File: src/rtl/i_mem_pkg.sv
// Shared instruction-memory definitions used by the refill engine and the i-cache.
// Holds the memory window, line geometry, refill FSM encoding and address helpers.
package i_mem_pkg;

    localparam int          LINE_WORDS = 16;
    localparam int          BEAT_W     = $clog2(LINE_WORDS);
    localparam logic [31:0] IMEM_BASE  = 32'h0001_0000;
    localparam logic [31:0] IMEM_LAST  = 32'h0001_01FF;
    localparam int          TIMEOUT    = 255;
    localparam int          TMR_W      = 8;

    typedef enum logic [2:0] {IDLE, REQ, BEAT, WRITE, DRAIN, FAULT} fill_state_t;

    typedef logic [31:0] line_t [0:LINE_WORDS-1];

    function automatic logic [31:0] line_base(input logic [31:0] pc);
        return pc & ~32'(LINE_WORDS - 1);
    endfunction

    // Widened sum so a line near the top of the address space cannot wrap into range.
    function automatic logic line_in_range(input logic [31:0] base);
        logic [32:0] last_word;
        last_word = {1'b0, base} + 33'(LINE_WORDS - 1);
        return (base >= IMEM_BASE) && (last_word <= {1'b0, IMEM_LAST});
    endfunction

endpackage

File: src/rtl/i_fill_timer.sv
// Loadable down-counter guarding every wait of the refill engine.
// expired is raised while the count sits at zero.
module i_fill_timer
    import i_mem_pkg::*;
#(
    parameter int WIDTH = TMR_W
) (
    input  logic             clk,
    input  logic             rst,
    input  logic             load,
    input  logic             en,
    input  logic [WIDTH-1:0] load_val,
    output logic             expired
);

    logic [WIDTH-1:0] cnt_q;
    logic [WIDTH-1:0] cnt_d;

    always_comb begin
        cnt_d = cnt_q;
        if (load) begin
            cnt_d = load_val;
        end else if (en && (cnt_q != '0)) begin
            cnt_d = cnt_q - 1'b1;
        end
    end

    // NOTE: state registers use non-blocking assignments so every flop samples pre-edge values.
    always_ff @(posedge clk or posedge rst) begin
        if (rst) begin
            cnt_q <= '0;
        end else begin
            cnt_q <= cnt_d;
        end
    end

    assign expired = (cnt_q == '0);

endmodule

File: src/rtl/i_fill_ctrl.sv
// Instruction-cache refill engine: fetches the 16-word line holding a missing PC,
// buffers the beats and hands the line to the i-cache with a one-cycle write strobe.
module i_fill_ctrl
    import i_mem_pkg::*;
(
    input  logic        clk,
    input  logic        rst,
    input  logic        miss,
    input  logic [31:0] miss_pc,
    input  logic        flush,
    output logic        mem_req,
    output logic [31:0] mem_addr,
    input  logic        mem_gnt,
    input  logic        mem_rvalid,
    input  logic [31:0] mem_rdata,
    output line_t       fill_ins,
    output logic [31:0] fill_addr,
    output logic        fill_en,
    output logic        busy,
    output logic        fill_fault
);

    localparam logic [BEAT_W-1:0] LAST_BEAT = BEAT_W'(LINE_WORDS - 1);

    fill_state_t       state_q, state_d;
    logic [31:0]       base_q, base_d;
    logic [BEAT_W-1:0] beat_cnt_q, beat_cnt_d;
    line_t             line_q, line_d;
    logic              beat_seen;
    logic              tmr_load;
    logic              tmr_en;
    logic              tmr_expired;

    // NOTE: every signal gets a default before the case so no path leaves it unassigned (no latches).
    always_comb begin
        state_d    = state_q;
        base_d     = base_q;
        beat_cnt_d = beat_cnt_q;
        line_d     = line_q;
        beat_seen  = 1'b0;
        case (state_q)
            IDLE: begin
                if (miss && !flush) begin
                    base_d  = line_base(miss_pc);
                    state_d = line_in_range(base_d) ? REQ : FAULT;
                end
            end
            REQ: begin
                // A grant coinciding with flush still has beats in flight; sink them.
                if (flush) begin
                    state_d    = mem_gnt ? DRAIN : IDLE;
                    beat_cnt_d = '0;
                end else if (mem_gnt) begin
                    state_d    = BEAT;
                    beat_cnt_d = '0;
                end else if (tmr_expired) begin
                    state_d = FAULT;
                end
            end
            BEAT: begin
                if (mem_rvalid) begin
                    beat_seen = 1'b1;
                    if (!flush) begin
                        line_d[beat_cnt_q] = mem_rdata;
                    end
                    if (beat_cnt_q == LAST_BEAT) begin
                        state_d = flush ? IDLE : WRITE;
                    end else begin
                        beat_cnt_d = beat_cnt_q + 1'b1;
                        if (flush) begin
                            state_d = DRAIN;
                        end
                    end
                end else if (flush) begin
                    state_d = DRAIN;
                end else if (tmr_expired) begin
                    state_d = FAULT;
                end
            end
            WRITE: begin
                state_d = IDLE;
            end
            DRAIN: begin
                if (mem_rvalid) begin
                    beat_seen = 1'b1;
                    if (beat_cnt_q == LAST_BEAT) begin
                        state_d = IDLE;
                    end else begin
                        beat_cnt_d = beat_cnt_q + 1'b1;
                    end
                end else if (tmr_expired) begin
                    state_d = FAULT;
                end
            end
            FAULT: begin
                state_d = FAULT;
            end
            default: begin
                state_d = IDLE;
            end
        endcase
    end

    always_ff @(posedge clk or posedge rst) begin
        if (rst) begin
            state_q    <= IDLE;
            base_q     <= '0;
            beat_cnt_q <= '0;
        end else begin
            state_q    <= state_d;
            base_q     <= base_d;
            beat_cnt_q <= beat_cnt_d;
        end
    end

    // NOTE: the line buffer is reset on purpose: fill_ins must read zero after reset and partial lines are discarded.
    always_ff @(posedge clk or posedge rst) begin
        if (rst) begin
            for (int i = 0; i < LINE_WORDS; i++) begin
                line_q[i] <= '0;
            end
        end else begin
            line_q <= line_d;
        end
    end

    assign tmr_load = (state_d != state_q) || beat_seen;
    assign tmr_en   = (state_q == REQ) || (state_q == BEAT) || (state_q == DRAIN);

    i_fill_timer #(.WIDTH(TMR_W)) u_timer (
        .clk      (clk),
        .rst      (rst),
        .load     (tmr_load),
        .en       (tmr_en),
        .load_val (TMR_W'(TIMEOUT - 1)),
        .expired  (tmr_expired)
    );

    assign mem_req    = (state_q == REQ);
    assign mem_addr   = mem_req ? base_q : '0;
    assign fill_en    = (state_q == WRITE);
    assign fill_addr  = base_q;
    assign busy       = (state_q != IDLE);
    assign fill_fault = (state_q == FAULT);
    assign fill_ins   = line_q;

endmodule
File: config.mk
export PLATFORM = asap7
export DESIGN_NAME = i_fill_ctrl
export DESIGN_NICKNAME = d
export VERILOG_FILES = /design/src/rtl/i_mem_pkg.sv /design/src/rtl/i_fill_timer.sv /design/src/rtl/i_fill_ctrl.sv
export SDC_FILE = /design/constraint.sdc
export NUM_CORES = 1
export LEC_CHECK = 0
export BUFFER_PORTS_ARGS = -buffer_cell BUFx2_ASAP7_75t_R
export CORE_MARGIN = 1
export CORE_UTILIZATION = 60
export CORNER = BC
export DETAILED_ROUTE_END_ITERATION = 6
export GPL_ROUTABILITY_DRIVEN = 0
export PLACE_DENSITY_LB_ADDON = 0.12
export SLEW_MARGIN = 40
export SYNTH_ARGS = -nofsm -noshare
export SYNTH_HDL_FRONTEND = slang
export SYNTH_SLANG_ARGS = --single-unit
File: constraint.sdc
# times in ps, capacitances in fF
create_clock -name clk -period 2650 [get_ports clk]
set_clock_uncertainty 15 [all_clocks]
set_input_delay 795 -clock clk [delete_from_list [all_inputs] [get_ports clk]]
set_output_delay 795 -clock clk [all_outputs]
set_load 2 [all_outputs]
==> impl_results.md <==
- Fin cells: 3814
- Placeable Area: 610 sq um
- Distinct cells, synth: 33
- Synth async-reset ratio: 100%
- Status: completed
- Clock sink total: 555
- Via density: 7.46
- Synthesis-to-finish area growth: 20.4%
- Post-route ant nets: 0
- Cts bufs inserted: 28
- Maximum fanout along the worst path: 32
- DR vias: 28500
- Worst EP arrival: 343 ps
- Period utilization: 43.5%
- Sequential Area: 210 sq um
- Hold Buf Count CTS: 0
- Iteration-0 DRC Markers: 704
- Ys Warns: 1
- Most frequent cell on the critical path: INVx1
- Achievable frequency: 867 MHz
- Slew headroom: 30.8%
- Final Setup Violations: 0
- Die ar.: 723 sq um
- First-pass iteration count of the detailed router: 7
- GRT overflow: 0
- Slew Viols, Final: 0
- Share of cells above drive strength 1: 37.7%
- Slowest cell on crit path: DFFASRHQNx1
- P_leak: 0.259 uW
- Cell Chain, Critical Path: INVx1, OR3x1, INVx1, AND2x2, BUFx2
- Placed cells: 3749
- Ant diodes: 0
- Initial Utilization: 60.9%
- Final Hold Fails: 0
- Flops & latches, synth: 555
- Most used flip-flop cell after synthesis: DFFASRHQNx1
- Maximum clock insertion buffer count: 3
- Worst Setup Start Kind: flop
- Die Span Y: 26.9 microns
- Num rows: 91
- Setup TNS: 0 ps
- Max incr delay on CP: 78 ps
- Synthesized area: 372 sq um
- Pin count of the biggest net entering global routing: 120
- I/O pin count: 650
- Hold Path Class: flop to flop
- Setup repair after global routing missed its margin: false
- Dpl hpwl: 7.19 mm
- Slew @ Worst Pin: 221 ps
- First-pass GRT wire length: 15.1 mm
- # DRC: 0
- Number of fill cells in the layout: 3082
- Cts repair resizes: 0
- Vias in the first global route: 25200
- Setup crit end kind: output pin
- Mean Syn Cell Area: 0.146 sq um
- Final net count: 3680
- Power Dens Cells: 1780 nW/um^2
- Gr usage total: 16.6%
- Routed WL: 10.3 mm
- WL per Instance: 2.71 microns
- Root buf cell: BUFx8
- Die X-Extent: 26.9 microns
- Final min period: 1153 ps
- H-tree depth: 1
- Input/output buffers: 637
- Maxcap violations: 0
- CTS tree: done
- Multi-input gate area: 118 sq um
- VDD IR max: 776 uV
- Worst Path Required: 1840 ps
- Seq/Total Area, Yosys: 56.6%
- Worst skew pair latency: 78 ps
- Synth Instances: 2552
- Setup CP Type: flop to output pin
- Reg clk slew, reported paths: 14 ps
- Post-CTS Setup Repair Bufs: 0
[routing by layer]
| metal | track usage [%] | vias up | wire length (microns) |
|---|---|---|---|
| M1 | - | 9521 | - |
| M2 | 38.7 | 15500 | 3060 |
| M3 | 32.9 | 2980 | 4940 |
| M4 | 6.62 | 432 | 1900 |
| M5 | 3.83 | 4 | 418 |
| M6 | 0 | 0 | 0 |
| M7 | 0 | - | 0 |
[final cells by class]
class / instances / area share, %
sequential: 555 / 47.0
clock inverter: 8 / 0.153
clock buffer: 44 / 2.54
inverter: 560 / 5.49
timing repair buffer: 674 / 11.7
tie: 563 / 5.50
multi-input combinational: 1228 / 26.4
tap: 182 / 1.19
[synth_stat cells, types with 4 or more instances]
master / count / area, sq um
NAND3x1: 4 / 0.642
OR5x1: 5 / 0.583
DFFASRHQNx1: 555 / 210
AOI21x1: 4 / 0.467
NAND2x1: 119 / 10.4
OR2x2: 32 / 2.80
AO21x1: 422 / 36.9
BUFx3: 18 / 1.57
XNOR2x2: 6 / 0.962
BUFx2: 137 / 9.99
BUFx4f: 7 / 0.816
AND2x2: 40 / 3.50
INVx1: 559 / 24.5
BUFx6f: 42 / 6.12
OR3x1: 8 / 0.700
AND3x1: 14 / 1.22
OR4x1: 10 / 1.02
OA21x2: 543 / 55.4
[registers in the layout, summed over array words and instances (netlist names)]
register / cells
state_q: 3
fill_ins: 512
u_timer.cnt_q: 8
fill_addr: 28
beat_cnt_q: 4
[per-stage QoR]
stage               cell area [sq um]  power (uW)  setup slack, ps  utilization [%]  hold slack [ps]
finish                            447         794             1497             73.3             33.4
global route                      447         813             1484             73.3             34.4
CTS                               444         792             1488             72.7             33.3
detailed placement                432         565             1413             70.8             32.7
global placement                  430         560             1407             70.5             33.0
floorplan                         396         501              771                -             31.9
[report_power, final]
group / total [uW] / switching [uW] / internal (uW)
clock network: 233 / 111 / 122
registers: 289 / 16.8 / 272
logic: 273 / 155 / 117
total: 794 / 283 / 511
[kinds of logic after synthesis]
group,share of synthesized area [%]
buf+inv,11.8
compound gates,25.4
xor+xnor,0.388
simple gates,5.81
flops,56.6
other cells,0.0235
[placed cells by master (no fill, tap or decap), types with 3 or more instances in the layout]
cell type,instances
BUFx2,641
INVx1,558
DFFASRHQNx1,555
TIEHIx1,555
OA21x2,543
AO21x1,422
NAND2x1,111
AND2x2,40
BUFx16f,34
OR2x2,32
BUFx3,17
AND3x1,11
BUFx6f,11
OR4x1,10
BUFx8,9
NAND2x2,8
OR3x1,8
TIELOx1,8
INVx4,7
XNOR2x2,6
BUFx12,5
NAND3x1,4
AOI21x1,4
AND4x1,3
XOR2x2,3
OR5x2,3
[critical path: cells and delay by family (launching register included)]
| family | cells | cell delay [ps] |
|---|---|---|
| flip-flops | 1 | 78 |
| buffers and inverters | 3 | 105 |
| AND/OR/NAND/NOR | 2 | 60 |
[final timing paths]
path / start / end / slack [ps] / cells after the start
worst max-delay path: state_q[1] / mem_addr[8] / 1497 / 5
worst min-delay path: fill_ins[41] / fill_ins[41] / 33 / 2
worst max register to register: state_q[1] / fill_ins[218] / 2180 / 9
worst min register to register: fill_ins[41] / fill_ins[41] / 33 / 2
max in group asynchronous: rst / fill_ins[261] / 1631 / 5
min in group asynchronous: rst / fill_ins[341] / 717 / 2
Power figures use the tool's default switching activity.
